File: config.mk
export PLATFORM = asap7
export DESIGN_NAME = sseg_scan_mux_flat
export DESIGN_NICKNAME = d
export VERILOG_FILES = /design/src/rtl/sseg_scan_mux_if.sv /design/src/rtl/sseg_scan_mux.sv /design/src/flat_wrapper.sv
export SDC_FILE = /design/constraint.sdc
export NUM_CORES = 1
export LEC_CHECK = 0
export ABC_AREA = 1
export BUFFER_PORTS_ARGS = -buffer_cell BUFx2_ASAP7_75t_R
export CAP_MARGIN = 20
export CORE_MARGIN = 1
export CORE_UTILIZATION = 55
export CORNER = BC
export DETAILED_ROUTE_END_ITERATION = 16
export PLACE_DENSITY_LB_ADDON = 0.3
export SLEW_MARGIN = 20
export SYNTH_ARGS = -nofsm -noshare
export SYNTH_HDL_FRONTEND = slang
export SYNTH_SLANG_ARGS = --single-unit
File: constraint.sdc
# times in ps, capacitances in fF
create_clock -name i_clk -period 270 [get_ports i_clk]
set_input_delay 27 -clock i_clk [delete_from_list [all_inputs] [get_ports i_clk]]
set_output_delay 27 -clock i_clk [all_outputs]
set_load 0.5 [all_outputs]
File: src/rtl/sseg_scan_mux_if.sv
// sseg_scan_mux_if: digit/mask inputs and display-pin outputs of the seven-segment scan driver.
`default_nettype none

interface sseg_scan_mux_if;
  logic [3:0] i_seg3;
  logic [3:0] i_seg2;
  logic [3:0] i_seg1;
  logic [3:0] i_seg0;
  logic [3:0] i_dp;
  logic [3:0] i_en;
  logic [3:0] o_an;
  logic [6:0] o_seg;
  logic       o_dp;
  logic       o_frame_tick;

  modport master (
    output i_seg3, i_seg2, i_seg1, i_seg0, i_dp, i_en,
    input  o_an, o_seg, o_dp, o_frame_tick
  );

  modport slave (
    input  i_seg3, i_seg2, i_seg1, i_seg0, i_dp, i_en,
    output o_an, o_seg, o_dp, o_frame_tick
  );
endinterface

`default_nettype wire

File: src/rtl/sseg_scan_mux.sv
// sseg_scan_mux: 4-digit common-anode seven-segment scan driver with per-frame input shadowing.
// Rev 1.0 - initial release.
`default_nettype none

module sseg_scan_mux #(
  parameter int REFRESH_DIV = 100000,
  parameter int BLANK_CYC   = 1000
) (
  input  logic           i_clk,
  input  logic           i_reset,
  sseg_scan_mux_if.slave bus
);

  localparam int                 c_DIV_W    = $clog2(REFRESH_DIV);
  localparam logic [c_DIV_W-1:0] c_DIV_LAST = c_DIV_W'(REFRESH_DIV - 1);

  logic [c_DIV_W-1:0] r_div;
  logic [1:0]         r_idx;
  logic [3:0]         r_sh_seg [4];
  logic [3:0]         r_sh_dp;
  logic [3:0]         r_sh_en;
  logic [3:0]         r_an;
  logic [6:0]         r_seg;
  logic               r_dp;
  logic               r_tick;

  logic               w_wrap;
  logic               w_capture;
  logic               w_blank;
  logic [3:0]         w_an;
  logic [6:0]         w_seg;
  logic               w_dp;

  function automatic logic [6:0] f_decode(input logic [3:0] code);
    logic [6:0] seg;
    case (code)
      4'h0:    seg = 7'h40;
      4'h1:    seg = 7'h79;
      4'h2:    seg = 7'h24;
      4'h3:    seg = 7'h30;
      4'h4:    seg = 7'h19;
      4'h5:    seg = 7'h12;
      4'h6:    seg = 7'h02;
      4'h7:    seg = 7'h78;
      4'h8:    seg = 7'h00;
      4'h9:    seg = 7'h10;
      4'hA:    seg = 7'h09;
      4'hB:    seg = 7'h79;
      default: seg = 7'h7F;
    endcase
    return seg;
  endfunction

  assign w_wrap    = (r_div == c_DIV_LAST);
  assign w_capture = w_wrap && (r_idx == 2'd3);

  generate
    if (BLANK_CYC == 0) begin : g_no_blank
      assign w_blank = 1'b0;
    end else begin : g_blank
      assign w_blank = (r_div < c_DIV_W'(BLANK_CYC));
    end
  endgenerate

  always_ff @(posedge i_clk or posedge i_reset) begin
    if (i_reset) begin
      r_div <= '0;
      r_idx <= 2'd0;
    end else if (w_wrap) begin
      r_div <= '0;
      r_idx <= r_idx + 2'd1;
    end else begin
      r_div <= r_div + 1'b1;
    end
  end

  // Shadow load only at the last cycle of slot 3 so a frame never mixes old and new digits.
  always_ff @(posedge i_clk or posedge i_reset) begin
    if (i_reset) begin
      for (int i = 0; i < 4; i++) r_sh_seg[i] <= 4'd0;
      r_sh_dp <= 4'd0;
      r_sh_en <= 4'd0;
    end else if (w_capture) begin
      r_sh_seg[3] <= bus.i_seg3;
      r_sh_seg[2] <= bus.i_seg2;
      r_sh_seg[1] <= bus.i_seg1;
      r_sh_seg[0] <= bus.i_seg0;
      r_sh_dp     <= bus.i_dp;
      r_sh_en     <= bus.i_en;
    end
  end

  always_comb begin
    w_an  = 4'b1111;
    w_seg = 7'h7F;
    w_dp  = 1'b1;
    if (!w_blank && r_sh_en[r_idx]) begin
      w_an  = ~(4'b0001 << r_idx);
      w_seg = f_decode(r_sh_seg[r_idx]);
      w_dp  = ~r_sh_dp[r_idx];
    end
  end

  always_ff @(posedge i_clk or posedge i_reset) begin
    if (i_reset) begin
      r_an   <= 4'b1111;
      r_seg  <= 7'h7F;
      r_dp   <= 1'b1;
      r_tick <= 1'b0;
    end else begin
      r_an   <= w_an;
      r_seg  <= w_seg;
      r_dp   <= w_dp;
      r_tick <= w_capture;
    end
  end

  assign bus.o_an         = r_an;
  assign bus.o_seg        = r_seg;
  assign bus.o_dp         = r_dp;
  assign bus.o_frame_tick = r_tick;

endmodule

`default_nettype wire

File: src/flat_wrapper.sv
// flat-port wrapper written by rule: the top's interface ports become plain ports
module sseg_scan_mux_flat 
#(
  parameter int REFRESH_DIV = 100000,
  parameter int BLANK_CYC   = 1000
)
  (i_clk, i_reset, bus_i_seg3, bus_i_seg2, bus_i_seg1, bus_i_seg0, bus_i_dp, bus_i_en, bus_o_an, bus_o_seg, bus_o_dp, bus_o_frame_tick);
  sseg_scan_mux_if bus_i ();
  input  logic i_clk;
  input  logic i_reset;
  input wire logic [$bits(bus_i.i_seg3)-1:0] bus_i_seg3;
  input wire logic [$bits(bus_i.i_seg2)-1:0] bus_i_seg2;
  input wire logic [$bits(bus_i.i_seg1)-1:0] bus_i_seg1;
  input wire logic [$bits(bus_i.i_seg0)-1:0] bus_i_seg0;
  input wire logic [$bits(bus_i.i_dp)-1:0] bus_i_dp;
  input wire logic [$bits(bus_i.i_en)-1:0] bus_i_en;
  output wire logic [$bits(bus_i.o_an)-1:0] bus_o_an;
  output wire logic [$bits(bus_i.o_seg)-1:0] bus_o_seg;
  output wire logic [$bits(bus_i.o_dp)-1:0] bus_o_dp;
  output wire logic [$bits(bus_i.o_frame_tick)-1:0] bus_o_frame_tick;
  assign bus_i.i_seg3 = bus_i_seg3;
  assign bus_i.i_seg2 = bus_i_seg2;
  assign bus_i.i_seg1 = bus_i_seg1;
  assign bus_i.i_seg0 = bus_i_seg0;
  assign bus_i.i_dp = bus_i_dp;
  assign bus_i.i_en = bus_i_en;
  assign bus_o_an = bus_i.o_an;
  assign bus_o_seg = bus_i.o_seg;
  assign bus_o_dp = bus_i.o_dp;
  assign bus_o_frame_tick = bus_i.o_frame_tick;
  sseg_scan_mux #(.REFRESH_DIV(REFRESH_DIV), .BLANK_CYC(BLANK_CYC)) u_core (.i_clk(i_clk), .i_reset(i_reset), .bus(bus_i));
endmodule
File: asap7_excerpts/config.mk
# From asap7/config.mk (excerpt)
# A value set with ?= is a default, which the design's own settings replace.
export DONT_USE_CELLS          = *x1p*_ASAP7* *xp*_ASAP7*
export DONT_USE_CELLS          += SDF* ICG*
export PLACE_DENSITY ?= 0.60
export MIN_ROUTING_LAYER       ?= M2
export MIN_CLK_ROUTING_LAYER   ?= M4
export MAX_ROUTING_LAYER       ?= M7
File: asap7_excerpts/tech.lef
# From asap7/lef/asap7_tech_1x_201209.lef (excerpt)
LAYER M2
  TYPE ROUTING ;
  DIRECTION HORIZONTAL ;
  WIDTH 0.018 ;
  PITCH 0.045 0.036 ;
END M2
LAYER M3
  TYPE ROUTING ;
  DIRECTION VERTICAL ;
  PITCH 0.036 ;
  WIDTH 0.018 ;
END M3
LAYER M4
  TYPE ROUTING ;
  DIRECTION HORIZONTAL ;
  PITCH 0.048 ;
  WIDTH 0.024 ;
END M4
LAYER M5
  TYPE ROUTING ;
  DIRECTION VERTICAL ;
  PITCH 0.048 ;
  WIDTH 0.024 ;
END M5
LAYER M6
  TYPE ROUTING ;
  DIRECTION HORIZONTAL ;
  PITCH 0.064 ;
  WIDTH 0.032 ;
END M6
LAYER M7
  TYPE ROUTING ;
  DIRECTION VERTICAL ;
  PITCH 0.064 ;
  WIDTH 0.032 ;
  TYPE ROUTING ;
  DIRECTION VERTICAL ;
END M7
# From asap7/lef/asap7sc7p5t_28_R_1x_220121a.lef (excerpt)
SITE asap7sc7p5t
  CLASS CORE ;
  SIZE 0.054 BY 0.270 ;
END asap7sc7p5t
File: asap7_excerpts/setRC.tcl
# From asap7/setRC.tcl (excerpt)
# Resistance in kohm and capacitance in fF, per um of wire. Final timing uses extracted values instead.
set_layer_rc -layer M2 -resistance 4.62311E-02 -capacitance 1.84542E-01
set_layer_rc -layer M3 -resistance 3.63251E-02 -capacitance 1.53955E-01
set_layer_rc -layer M4 -resistance 2.03083E-02 -capacitance 1.89434E-01
set_layer_rc -layer M5 -resistance 1.93005E-02 -capacitance 1.71593E-01
set_layer_rc -layer M6 -resistance 1.18619E-02 -capacitance 1.76146E-01
set_layer_rc -layer M7 -resistance 1.25311E-02 -capacitance 1.47030E-01
set_wire_rc -signal -resistance 3.23151E-02 -capacitance 1.73323E-01
set_wire_rc -clock -resistance 5.13971E-02 -capacitance 1.44549E-01
File: asap7_excerpts/cells.lib
/* An excerpt, not the whole library; the values are those that the flow read. Cells: for some kinds
   of gate, the type with the most instances after synthesis of run 1. It also covers part of the
   worst setup path after synthesis of run 1. Some of that path's arcs have their delay table, with
   only the index points near the path's slews and loads. The other tables are samples, cut to their
   first index points. All files have the units and conditions of the first. Other cells, attributes
   and tables are omitted. */
/* asap7/lib/NLDM/asap7sc7p5t_INVBUF_RVT_FF_nldm_220122.lib.gz */
library (asap7sc7p5t_INVBUF_RVT_FF_nldm_211120) {
  delay_model : table_lookup;
  capacitive_load_unit (1,ff);
  leakage_power_unit : "1pW";
  time_unit : "1ps";
  voltage_unit : "1V";
  input_threshold_pct_fall : 50;
  input_threshold_pct_rise : 50;
  nom_temperature : 0;
  nom_voltage : 0.77;
  output_threshold_pct_fall : 50;
  output_threshold_pct_rise : 50;
  slew_lower_threshold_pct_fall : 10;
  slew_lower_threshold_pct_rise : 10;
  slew_upper_threshold_pct_fall : 90;
  slew_upper_threshold_pct_rise : 90;
  operating_conditions (PVT_0P77V_0C) {
    process : 1;
    temperature : 0;
    voltage : 0.77;
  }
  lu_table_template (delay_template_7x7_x1) {
    variable_1 : input_net_transition;
    variable_2 : total_output_net_capacitance;
  }
  cell (BUFx6f_ASAP7_75t_R) {
    area : 0.1458;
    pin (Y) {
      direction : output;
      function : "A";
      timing () {
        related_pin : "A";
        timing_sense : positive_unate;
        timing_type : combinational;
        cell_rise (delay_template_7x7_x1) {
          index_1 ("20, 40, 80");
          index_2 ("5.76, 11.52, 23.04");
          values ( \
            "17.0001, 19.9247, 25.3504", \
            "20.5212, 23.5191, 28.9429", \
            "25.1298, 28.2278, 33.6601" \
          );
        }
      }
    }
    pin (A) {
      direction : input;
      capacitance : 1.33316;
    }
  }
  cell (INVx1_ASAP7_75t_R) {
    area : 0.04374;
    leakage_power () {
      value : 32.6162;
    }
    pin (Y) {
      direction : output;
      function : "!A";
      timing () {
        related_pin : "A";
        timing_sense : negative_unate;
        timing_type : combinational;
        cell_rise (delay_template_7x7_x1) {
          index_1 ("10, 20, 40");
          index_2 ("1.44, 2.88, 5.76");
          values ( \
            "8.77241, 12.5882, 20.1878", \
            "11.5546, 16.0743, 23.6779", \
            "15.3862, 21.4407, 30.6086" \
          );
        }
      }
    }
    pin (A) {
      direction : input;
      capacitance : 0.683716;
    }
  }
}
/* asap7/lib/NLDM/asap7sc7p5t_OA_RVT_FF_nldm_211120.lib.gz */
library (asap7sc7p5t_OA_RVT_FF_nldm_211120) {
  lu_table_template (delay_template_7x7_x1) {
    variable_1 : input_net_transition;
    variable_2 : total_output_net_capacitance;
  }
  cell (OAI21x1_ASAP7_75t_R) {
    area : 0.11664;
    pin (Y) {
      direction : output;
      function : "(!A1 * !A2) + (!B)";
      timing () {
        related_pin : "A2";
        timing_sense : negative_unate;
        timing_type : combinational;
        cell_fall (delay_template_7x7_x1) {
          index_1 ("5, 10, 20");
          index_2 ("0.72, 1.44, 2.88");
          values ( \
            "6.1407, 7.62529, 10.5357", \
            "7.03989, 8.62288, 11.5487", \
            "8.36556, 10.1542, 13.3661" \
          );
        }
      }
    }
    pin (A1) {
      direction : input;
      capacitance : 1.23921;
    }
    pin (A2) {
      direction : input;
      capacitance : 1.07892;
    }
    pin (B) {
      direction : input;
      capacitance : 1.37889;
    }
  }
}
/* asap7/lib/NLDM/asap7sc7p5t_SIMPLE_RVT_FF_nldm_211120.lib.gz */
library (asap7sc7p5t_SIMPLE_RVT_FF_nldm_250407) {
  lu_table_template (delay_template_7x7) {
    variable_1 : input_net_transition;
    variable_2 : total_output_net_capacitance;
  }
  cell (NAND2x1_ASAP7_75t_R) {
    area : 0.08748;
    cell_leakage_power : 73.0228;
    leakage_power () {
      value : 73.0228;
    }
    pin (Y) {
      direction : output;
      function : "(!A) + (!B)";
      timing () {
        related_pin : "A";
        timing_sense : negative_unate;
        timing_type : combinational;
        cell_rise (delay_template_7x7) {
          index_1 ("5, 10, 20");
          index_2 ("0.72, 1.44, 2.88, 5.76, 11.52");
          values ( \
            "7.75494, 9.7572, 13.6493, 21.2951, 36.4812", \
            "9.39398, 11.4082, 15.3268, 23.0008, 38.2052", \
            "12.2943, 14.6909, 18.764, 26.4519, 41.6977" \
          );
        }
      }
    }
    pin (A) {
      direction : input;
      capacitance : 1.07898;
    }
    pin (B) {
      direction : input;
      capacitance : 1.08055;
    }
  }
  cell (NOR3x1_ASAP7_75t_R) {
    area : 0.16038;
    pin (Y) {
      direction : output;
      function : "(!A * !B * !C)";
      timing () {
        related_pin : "B";
        timing_sense : negative_unate;
        timing_type : combinational;
        cell_fall (delay_template_7x7) {
          index_1 ("10, 20, 40");
          index_2 ("0.72, 1.44");
          values ( \
            "9.85096, 11.6699", \
            "12.4117, 14.5672", \
            "15.9457, 18.6904" \
          );
        }
      }
    }
    pin (A) {
      direction : input;
      capacitance : 1.43523;
    }
    pin (B) {
      direction : input;
      capacitance : 1.39649;
    }
    pin (C) {
      direction : input;
      capacitance : 1.3572;
    }
  }
}
/* asap7/lib/NLDM/asap7sc7p5t_SEQ_RVT_FF_nldm_220123.lib */
library (asap7sc7p5t_SEQ_RVT_FF_nldm_220123) {
  lu_table_template (delay_template_7x7) {
    variable_1 : input_net_transition;
    variable_2 : total_output_net_capacitance;
  }
  power_lut_template (passive_power_template_7x1) {
    variable_1 : input_transition_time;
  }
  cell (DFFASRHQNx1_ASAP7_75t_R) {
    area : 0.37908;
    leakage_power () {
      value : 190.671;
    }
    pin (QN) {
      direction : output;
      function : "IQN";
      timing () {
        related_pin : "CLK";
        timing_sense : non_unate;
        timing_type : rising_edge;
        cell_fall (delay_template_7x7) {
          index_1 ("5, 10");
          index_2 ("1.44, 2.88, 5.76");
          values ( \
            "40.4407, 46.7566, 56.3899", \
            "41.9779, 48.2945, 57.9249" \
          );
        }
      }
    }
    pin (CLK) {
      direction : input;
      capacitance : 0.503152;
      internal_power () {
        when : "(!D * !RESETN * !SETN * !QN)";
        rise_power (passive_power_template_7x1) {
          index_1 ("5, 10, 20");
          values ( \
            "0.3345, 0.32966, 0.324972" \
          );
        }
      }
    }
    pin (D) {
      direction : input;
      capacitance : 0.623429;
    }
    pin (RESETN) {
      direction : input;
      capacitance : 0.802909;
    }
    pin (SETN) {
      direction : input;
      capacitance : 1.16446;
    }
    ff (IQN,IQNN) {
      clear : "!SETN";
      clocked_on : "CLK";
      next_state : "!D";
      preset : "!RESETN";
    }
  }
}
Use of the excerpt's cells after synthesis of run 1
Cells by type: INVx1 (number 59, total area 2.581 µm²); NAND2x1 (number 57, total area 4.986 µm²); DFFASRHQNx1 (number 56, total area 21.228 µm²); OAI21x1 (number 44, total area 5.132 µm²); BUFx6f (number 5, total area 0.729 µm²); NOR3x1 (number 1, total area 0.160 µm²); types not in the excerpt (23) (number 136, total area 15.542 µm²); all cells (number 358, total area 50.359 µm²).

Worst setup path after synthesis of run 1, arc by arc
OpenSTA, ideal clock, no wires.

Path kind: register to register. Launch clock arrival: 0.0 ps.

Arc by arc: DFFASRHQNx1 (timing arc CLK -> QN, edges rise -> fall, input transition 0.0 ps, fanout 4, output load 3.00 fF, cell delay 45.6 ps); INVx1 (timing arc A -> Y, edges fall -> rise, input transition 27.4 ps, fanout 4, output load 4.42 fF, cell delay 22.4 ps); NOR3x1 (timing arc B -> Y, edges rise -> fall, input transition 31.5 ps, fanout 1, output load 1.05 fF, cell delay 15.6 ps); NAND2x1 (timing arc A -> Y, edges fall -> rise, input transition 19.3 ps, fanout 2, output load 4.00 fF, cell delay 21.5 ps); NOR2x1 (timing arc B -> Y, edges rise -> fall, input transition 30.4 ps, fanout 1, output load 2.22 fF, cell delay 15.7 ps); NAND2x2 (timing arc B -> Y, edges fall -> rise, input transition 19.1 ps, fanout 7, output load 8.05 fF, cell delay 20.2 ps); BUFx6f (timing arc A -> Y, edges rise -> rise, input transition 33.3 ps, fanout 10, output load 10.78 fF, cell delay 21.9 ps); OAI21x1 (timing arc A2 -> Y, edges rise -> fall, input transition 14.8 ps, fanout 1, output load 1.05 fF, cell delay 8.4 ps); NAND2x1 (timing arc A -> Y, edges fall -> rise, input transition 12.9 ps, fanout 1, output load 0.62 fF, cell delay 10.0 ps).

Arrival time: 181.4 ps. Required time: 255.0 ps. Path slack: 73.6 ps.

==> impl_metrics.tcl, run 1 <==
set metrics [dict create \
    cp.required_ps 300 \
    synth.cell_area_um2 50.36 \
    fp-row-count 35 \
    fin_tns_setup_ps 0 \
    cts_tree "done" \
    dr.first_iter.drc_count 60 \
    reg2regPathDepth 8 \
    antennaDiodeCount 0 \
    setup_ws_ps 33.08 \
    fin_crit_sh 0.8775 \
    end_kind "register" \
    fillCellCount 495 \
    yosys_warnings 1 \
    routed_wl_um 792 \
    cts_resized 0 \
    area_delta_synth_final_pct 18.62 \
    num_vias 3201 \
    crit_path_start_kind "register" \
    core_area_um2 89.81 \
    worst_pin_slew_ps 119.7 \
    die_y_um 11.57 \
    drc_errors 0 \
    syn_avg_cell_area_um2 0.1407 \
    die_area_um2 133.8 \
    r2r_end "u_core.r_sh_seg[8]$_DFFE_PP0P_" \
    cts_made_buffers 5 \
    ios 39 \
    synth-seq-area-share 0.4215 \
    path_clk_slew_ps 37 \
    outcome "completed" \
    dpl.hpwl_um 614.9 \
    wl_m3_um 419 \
    setup_violations 0 \
    whs_ps 5.954 \
    grt_pass1_wl_um 1348 \
    cts_root_buf "BUFx2" \
    place.gp.congestion 0.5582 \
    yosysUniqueCellTypes 29 \
    holdPathEnd "u_core.r_sh_dp[1]$_DFFE_PP0P_" \
    p_per_area_nw_per_um2 6961 \
    drtAntennaViolNets 0 \
    reg2reg_from "u_core.r_div[6]$_DFF_PP0_" \
    min_from "bus_i_dp[1]" \
    grt_util_all_layers 0.07548 \
    final_nets 506 \
    io_buffers 38 \
    synth_top_area_cell "DFFASRHQNx1" \
    min_path_type "primary input to register" \
    relSlewSlack 0.6260 \
    drt-m2-wl_um 283 \
    synth_ff_type "DFFASRHQNx1" \
    skew_ps 6.045 \
    via_per_inst 5.809 \
    dr_wl_m4_um 70 \
    clk_latency_ps 44 \
    fmax_mhz 4221 \
    grt_max_degree 25 \
    hold_violations 0 \
    finalMaxSlewViolations 0 \
    grt_pass1_vias 3066 \
    ys_top_cells_by_area "DFFASRHQNx1 (42%), OAI21x1 (10%), NAND2x1 (9.9%)" \
    cts.sinks 56 \
    overflow 0 \
    drive_gt1_frac 0.2308 \
    die_x_um 11.57 \
    drv_cap 0 \
    whs_path_depth 4 \
    clock_path_buffers 2 \
    dp_slack_ps 42.81 \
    rsz0062_at_grt "false" \
    finalCriticalPeriod_ps 236.9 \
    crit_arrival_ps 267 \
    crit_type "register to register" \
    crit_start "u_core.r_div[6]$_DFF_PP0_" \
    initial_core_util 0.5607 \
    wl_per_cell_um 1.437 \
    final_cells 551 \
    ys_ff_latch 56 \
    vdd_drop_max_v 0.003135 \
    dp.cells 519 \
    postSynthCellCount 358 \
    cp_max_fo 15 \
    postCtsHoldBufs 24 \
    r2r_slack_ps 33 \
    async_flop_share 1.000 \
    cts_setup_buffers 0 \
    power.leakage_nw 31.98 \
    dr.pass1.iters 2 \
    h-tree-depth 2 \
    netlist.area_leader.share 0.4215 \
]
==> cells in the final DEF (no fill, tap or decap) <==
cell type	instances
AND2x2	6
AND3x1	12
AND4x1	4
AO21x1	3
AO22x1	1
AOI21x1	10
AOI22x1	2
BUFx2	68
BUFx3	9
BUFx6f	2
BUFx8	1
DFFASRHQNx1	56
INVx1	59
INVx2	4
INVx3	1
INVx4	1
NAND2x1	57
NAND2x2	3
NAND3x1	28
NOR2x1	34
NOR2x2	3
NOR3x1	1
NOR3x2	1
OA21x2	2
OAI21x1	44
OR3x1	2
OR4x1	1
TIEHIx1	56
XNOR2x2	1
XOR2x2	9
==> worst max-delay path by stage <==
stage / end / cells past startpoint
6_report: u_core.r_sh_seg[8]$_DFFE_PP0P_ / 8
4_1_cts: u_core.r_sh_seg[8]$_DFFE_PP0P_ / 8
5_1_grt: u_core.r_sh_dp[1]$_DFFE_PP0P_ / 8
2_1_floorplan: u_core.r_sh_dp[0]$_DFFE_PP0P_ / 8
3_5_place_dp: u_core.bus.o_seg[3]$_DFF_PP1_ / 8
3_3_place_gp: u_core.r_sh_seg[4]$_DFFE_PP0P_ / 8
==> power by group <==
part / switching [W] / total (W) / internal, W
Combinational: 0.0000197 / 0.0000330 / 0.0000133
Clock: 0.0000972 / 0.000147 / 0.0000495
Sequential: 0 / 0.000236 / 0.000236
Total: 0.000117 / 0.000416 / 0.000299
==> synthesized netlist by cell type (2+ instances only) <==
master,instances
AOI22x1,2
NAND2x1,57
NOR2x2,3
BUFx6f,5
XOR2x2,9
NAND3x1,28
AOI21x1,10
AND4x1,4
INVx2,4
OA21x2,2
AND2x2,6
OAI21x1,44
DFFASRHQNx1,56
AND3x1,12
INVx1,59
AO21x1,3
OR3x1,2
BUFx2,6
NOR2x1,34
NAND2x2,3
==> state kept, by name, summed over array words and instances (netlist names) <==
signal	cells
u_core.r_idx	2
u_core.bus.o_frame_tick	1
u_core.r_sh_en	4
u_core.r_div	17
u_core.bus.o_seg	7
u_core.r_sh_seg	16
u_core.bus.o_dp	1
u_core.r_sh_dp	4
u_core.bus.o_an	4
==> layout make-up <==
cell class,instances,area (um2),area share
clock inverter,1,0.08748,0.001464
tie,56,2.449,0.04101
sequential,56,21.23,0.3554
timing repair buffer,73,5.599,0.09373
multi-input combinational,224,24.83,0.4157
clock buffer,7,0.6124,0.01025
inverter,64,2.887,0.04833
tap,70,2.041,0.03417
==> cell families after synthesis <==
family                    share of synthesized area
other                                     0.0008686
buffers and inverters                       0.08454
xor gates and xnor gates                    0.03185
and+or+nand+nor                              0.3185
DFF                                          0.4215
AOI/OAI and AO/OA                            0.1427
==> worst max-delay path, stage by stage, from the launching register on <==
cell and delay (ps):
DFFASRHQNx1 66, NAND2x1 21, NOR3x1 12, NAND2x1 23, NOR2x1 16, NAND2x2 27
BUFx6f 26, OAI21x1 10, NAND2x1 13
==> stage by stage <==
| stage | power (W) | util | instance area (um2) |
|---|---|---|---|
| finish | 0.0004158 | 0.6651 | 59.73 |
| global route | 0.0004272 | 0.6651 | 59.73 |
| CTS | 0.0004180 | 0.6651 | 59.73 |
| detailed placement | 0.0002690 | 0.6378 | 57.28 |
| global placement | 0.0002688 | 0.6378 | 57.28 |
| floorplan | 0.0002571 | - | 52.77 |
==> layer usage <==
| layer | GRT usage | part of all wire | vias up |
|---|---|---|---|
| M3 | 0.1659 | 0.53 | 139 |
| M1 | - | - | 1301 |
| M6 | 0 | 0 | 0 |
| M7 | 0 | 0 | - |
| M5 | 0.01693 | 0.024 | 0 |
| M2 | 0.1614 | 0.36 | 1742 |
| M4 | 0.02259 | 0.088 | 19 |
(Power assumes the default switching activity.)
==> run 2, diff against run 1 <==
Settings changed: MAX_ROUTING_LAYER set to M5.
==> run 2 against run 1 <==
Net effect:
- core utilization is 0.065 points higher
- clock skew fell by 0.67 ps
- sequential power about the same
- clock power grew 7%
- wire length decreased by 0.25%
- via count increased by 0.53%
- die area is the same
- sequential share of layout area is essentially flat
- first-iteration DRC count is 18% higher
- cell area about the same
- combinational power is essentially flat
- register-to-register slack better by 2 ps
- critical path type unchanged
- highest routed layer unchanged
==> impl_metrics.tcl, run 2 (same netlist as run 1, synthesis figures left out) <==
set metrics [dict create \
    rsz0062_at_grt "false" \
    final_cell_mix "BUFx2 (67), INVx1 (59), NAND2x1 (57), DFFASRHQNx1 (56), TIEHIx1 (56)" \
    cp_common_cell "NAND2x1" \
    power.leakage_nw 32.06 \
    end_kind "register" \
    r2r_slack_ps 35 \
    crit_end "u_core.r_sh_seg[2]$_DFFE_PP0P_" \
    final_cells 551 \
    antennaDiodeCount 0 \
    die_x_um 11.57 \
    critPathMaxStageDelay_ps 66 \
    cp.required_ps 300 \
    whs_ps 5.189 \
    reg2regPathDepth 8 \
    fmax_mhz 4253 \
    cts_root_buf "BUFx2" \
    dr.pass1.iters 2 \
    worst_pin_slew_ps 120.9 \
    h-tree-depth 2 \
    finalMaxSlewViolations 0 \
    cp_max_fo 15 \
    cts_tree "done" \
    cts_resized 0 \
    fp-row-count 35 \
    clk_latency_ps 44 \
    fin_tns_setup_ps 0 \
    setup_violations 0 \
    critical_path.top_delay_family "simple AND/OR/NAND/NOR gates" \
    final_common_cell "BUFx2" \
    hold_violations 0 \
    via_per_inst 5.840 \
    drt-m2-wl_um 290 \
    dp_slack_ps 43.98 \
    cp.depth 8 \
    path_clk_slew_ps 38 \
    p_per_area_nw_per_um2 7128 \
    drive_gt1_frac 0.2308 \
    crit_start "u_core.r_div[6]$_DFF_PP0_" \
    io_buffers 38 \
    grt_pass1_vias 3087 \
    skew_ps 5.377 \
    largest_reg_flops 17 \
    area_delta_synth_final_pct 18.73 \
    crit_path_cell_trace "NAND2x1, NOR3x1, NAND2x1, NOR2x1, NAND2x2, BUFx6f, OAI21x1, NAND2x1" \
    die_y_um 11.57 \
    wl_per_cell_um 1.434 \
    clock_path_buffers 2 \
    final_nets 506 \
    crit_arrival_ps 265 \
    relSlewSlack 0.6222 \
    vdd_drop_max_v 0.003041 \
    reg2reg_from "u_core.r_div[6]$_DFF_PP0_" \
    min_path_type "primary input to register" \
    dr_wl_m4_um 67 \
    crit_path_start_kind "register" \
    wl_m3_um 411 \
    grt_pass1_wl_um 1367 \
    drtAntennaViolNets 0 \
    cts.sinks 56 \
    drv_cap 0 \
    initial_core_util 0.5607 \
    num_vias 3218 \
    setup_ws_ps 34.89 \
    finalCriticalPeriod_ps 235.1 \
    dpl.hpwl_um 601.9 \
    routed_wl_um 790 \
    fin_crit_sh 0.8708 \
    dp.cells 519 \
    ios 39 \
    crit_buf_inv 1 \
    regMostFlops "u_core.r_div" \
    core_area_um2 89.81 \
    slowest_stage "DFFASRHQNx1" \
    overflow 0 \
    dr.first_iter.drc_count 71 \
    outcome "completed" \
    place.gp.congestion 0.5875 \
    cts_made_buffers 5 \
    grt_max_degree 25 \
    crit_type "register to register" \
    grt_util_all_layers 0.09932 \
    drc_errors 0 \
    die_area_um2 133.8 \
    r2r_end "u_core.r_sh_seg[2]$_DFFE_PP0P_" \
]
## run 2: cell types whose count changed in the layout (fill, tap and decap cells not counted), sizes merged
cell,delta
BUF,-1
INV,+1
## run 2: through the flow
step	cell area, um2	power [W]	utilization
after floorplan	52.77	0.0002571	-
after global placement	57.28	0.0002687	0.6378
after detailed placement	57.28	0.0002691	0.6378
after CTS	59.79	0.0004291	0.6657
after global routing	59.79	0.0004387	0.6657
final	59.79	0.0004262	0.6657
## run 2: worst register-to-register path, stage by stage (launching register included)
cell and delay, ps:
DFFASRHQNx1 66, NAND2x1 21, NOR3x1 12, NAND2x1 23, NOR2x1 17, NAND2x2 27, BUFx6f 30, OAI21x1 13
NAND2x1 13
## run 2: how the worst min path moves through the flow
stage,from,end,slack (ps),cells after the start
CTS,bus_i_dp[3],u_core.r_sh_dp[3]$_DFFE_PP0P_,4,4
floorplan,bus_i_seg3[0],u_core.r_sh_seg[0]$_DFFE_PP0P_,30,2
detailed placement,u_core.r_div[0]$_DFF_PP0_,u_core.r_div[0]$_DFF_PP0_,42,0
global placement,u_core.r_div[0]$_DFF_PP0_,u_core.r_div[0]$_DFF_PP0_,41,0
finish,bus_i_dp[1],u_core.r_sh_dp[1]$_DFFE_PP0P_,5,4
global route,bus_i_en[1],u_core.r_sh_en[1]$_DFFE_PP0P_,2,4
## run 2: final cells by class
| cell class | instances | area, um2 |
|---|---|---|
| tie cells | 56 | 2.449 |
| well taps | 70 | 2.041 |
| repair buffers | 73 | 5.599 |
| clock buffers | 6 | 0.5978 |
| fillers | 500 | 30.02 |
| inverters | 64 | 2.887 |
| flip-flops and latches | 56 | 21.23 |
| clock inverters | 2 | 0.1604 |
| multi-input cells | 224 | 24.83 |
## run 2: metal layers
metal	part of all wire	global-route usage
M7	0	-
M6	0	-
M5	0.025	0.01878
M4	0.085	0.02051
M3	0.52	0.1593
M2	0.37	0.1728
## run 2: repair_timing
action	CTS	global route
endpoints found under the setup margin	0	0
hold buffers	24	0
setup buffers	0	0
endpoints found under the hold margin	24	0
## run 2: power by group
part / total (W) / internal [W] / switching, W
Sequential: 0.000236 / 0.000236 / 0
Combinational: 0.0000330 / 0.0000133 / 0.0000197
Clock: 0.000157 / 0.0000559 / 0.000101
==> run 3, diff against run 2 <==
Settings changed: PLACE_DENSITY set to 0.83, PLACE_DENSITY_LB_ADDON 0.3 to unset, SLEW_MARGIN 20 to 10.
==> run 3 against run 2 <==
Net effect:
- hold slack worse by 3.9 ps
- non-clock buffer count is 1 higher
- first-iteration DRC count is 24% lower
- cell count is 0.18% higher
- sequential cell count stayed put
- register-to-register slack better by 2 ps
- highest routed layer unchanged
- die area stayed put
- sequential power hardly changed
- sequential share of layout area is 0.20 points lower
- combinational power hardly changed
- clock skew is 0.84 ps higher
==> impl_metrics.tcl, run 3 (same netlist as run 1, synthesis figures left out) <==
set metrics [dict create \
    wl_per_cell_um 1.446 \
    slowest_stage "DFFASRHQNx1" \
    dp_slack_ps 49.07 \
    fin_tns_setup_ps 0 \
    power.leakage_nw 32.48 \
    outcome "completed" \
    fp-row-count 35 \
    drv_cap 0 \
    cts_made_buffers 5 \
    cts_tree "done" \
    crit_path_cell_trace "NOR2x1, AND3x1, NAND2x1, NOR3x2, BUFx6f, NAND3x1, NAND2x1" \
    dr_wl_m4_um 81 \
    cts_setup_buffers 0 \
    area_delta_synth_final_pct 19.40 \
    fin_util 0.6695 \
    cp_common_cell "NAND2x1" \
    initial_core_util 0.5607 \
    cp_max_fo 16 \
    crit_arrival_ps 262 \
    clock_path_buffers 2 \
    dr.first_iter.drc_count 54 \
    ios 39 \
    drtAntennaViolNets 0 \
    fin_crit_sh 0.8627 \
    final_cell_mix "BUFx2 (67), INVx1 (59), NAND2x1 (57), DFFASRHQNx1 (56), TIEHIx1 (56)" \
    core_area_um2 89.81 \
    final_nets 507 \
    relSlewSlack 0.7742 \
    reg2regPathDepth 7 \
    crit_path_start_kind "register" \
    die_y_um 11.57 \
    wl_m3_um 413 \
    setup_violations 0 \
    cts.sinks 56 \
    drc_errors 0 \
    overflow 0 \
    hold_violations 0 \
    antennaDiodeCount 0 \
    h-tree-depth 2 \
    place.gp.congestion 0.6113 \
    die_x_um 11.57 \
    vdd_drop_max_v 0.002256 \
    final_common_cell "BUFx2" \
    fmax_mhz 4293 \
    postCtsHoldBufs 24 \
    num_vias 3196 \
    grt_util_all_layers 0.09951 \
    cts_resized 0 \
    cp.required_ps 299 \
    drt-m2-wl_um 286 \
    critPathMaxStageDelay_ps 59 \
    r2r_end "u_core.r_sh_seg[1]$_DFFE_PP0P_" \
    p_per_area_nw_per_um2 7624 \
    regMostFlops "u_core.r_div" \
    grt_pass1_wl_um 1373 \
    die_area_um2 133.8 \
    crit_type "register to register" \
    setup_ws_ps 37.06 \
    dpl.hpwl_um 616.2 \
    rsz0062_at_grt "false" \
    clk_latency_ps 45 \
    min_path_type "primary input to asynchronous set/reset pin" \
    skew_ps 6.218 \
    cts_root_buf "BUFx2" \
    finalMaxSlewViolations 0 \
    grt_pass1_vias 3128 \
    drive_gt1_frac 0.2324 \
    end_kind "register" \
    dr.pass1.iters 4 \
    finalCriticalPeriod_ps 232.9 \
    worst_pin_slew_ps 72.25 \
    path_clk_slew_ps 37 \
    grt_max_degree 26 \
    via_per_inst 5.790 \
    largest_reg_flops 17 \
    r2r_slack_ps 37 \
    routed_wl_um 798 \
    reg2reg_from "u_core.r_div[10]$_DFF_PP0_" \
    io_buffers 38 \
]
run 3: cell count changes in the layout (fill, tap and decap cells not counted), sizes merged:
cell	delta
INV	-2
BUF	+3
run 3: where the power goes:
group	internal, W	switching (W)	leakage, nW	total [W]
clock network	0.0000928	0.0000964	0.826	0.000189
logic	0.0000132	0.0000198	24.9	0.0000331
registers	0.000236	0	6.79	0.000236
total	0.000342	0.000116	32.5	0.000458
run 3: layout make-up:
class | count | area, um2
inverters | 64 | 2.887
clock buffers | 8 | 1.006
multi-input cells | 224 | 24.83
tie cells | 56 | 2.449
fillers | 473 | 29.68
repair buffers | 74 | 5.686
flip-flops and latches | 56 | 21.23
well taps | 70 | 2.041
run 3: worst max-delay path: cells and delay by family (launching register included):
family                 cells  cell delay, ps
and+or+nand+nor            6             121
buffers and inverters      1              28
DFF                        1              59
run 3: worst max-delay path by stage:
stage | from | end | slack, ps | cells past startpoint
2_1_floorplan | u_core.r_div[5]$_DFF_PP0_ | u_core.r_sh_dp[0]$_DFFE_PP0P_ | 74 | 8
3_3_place_gp | u_core.r_div[0]$_DFF_PP0_ | u_core.r_sh_dp[3]$_DFFE_PP0P_ | 55 | 8
3_5_place_dp | u_core.r_div[0]$_DFF_PP0_ | u_core.r_sh_seg[3]$_DFFE_PP0P_ | 49 | 8
4_1_cts | u_core.r_div[10]$_DFF_PP0_ | u_core.r_sh_seg[3]$_DFFE_PP0P_ | 42 | 7
5_1_grt | u_core.r_div[10]$_DFF_PP0_ | u_core.r_sh_dp[3]$_DFFE_PP0P_ | 35 | 7
6_report | u_core.r_div[10]$_DFF_PP0_ | u_core.r_sh_seg[1]$_DFFE_PP0P_ | 37 | 7
run 3: per-layer routing:
metal	vias to the layer above	share of wire	track usage
M5	0	0.020	0.01601
M4	23	0.10	0.01902
M1	1303	-	-
M2	1710	0.36	0.1713
M6	0	0	-
M3	160	0.52	0.1641
M7	-	0	-
run 3: stage by stage:
step                      instance area, um2   power, W  hold slack (ps)  cells
after floorplan                        52.77  0.0002571            30.35    413
after global placement                 57.37  0.0002687            41.15    520
after detailed placement               57.37  0.0002689            42.38    520
after CTS                              60.13  0.0004595            1.466    552
after global routing                   60.13  0.0004707           0.7494    552
final                                  60.13  0.0004584            1.285    552
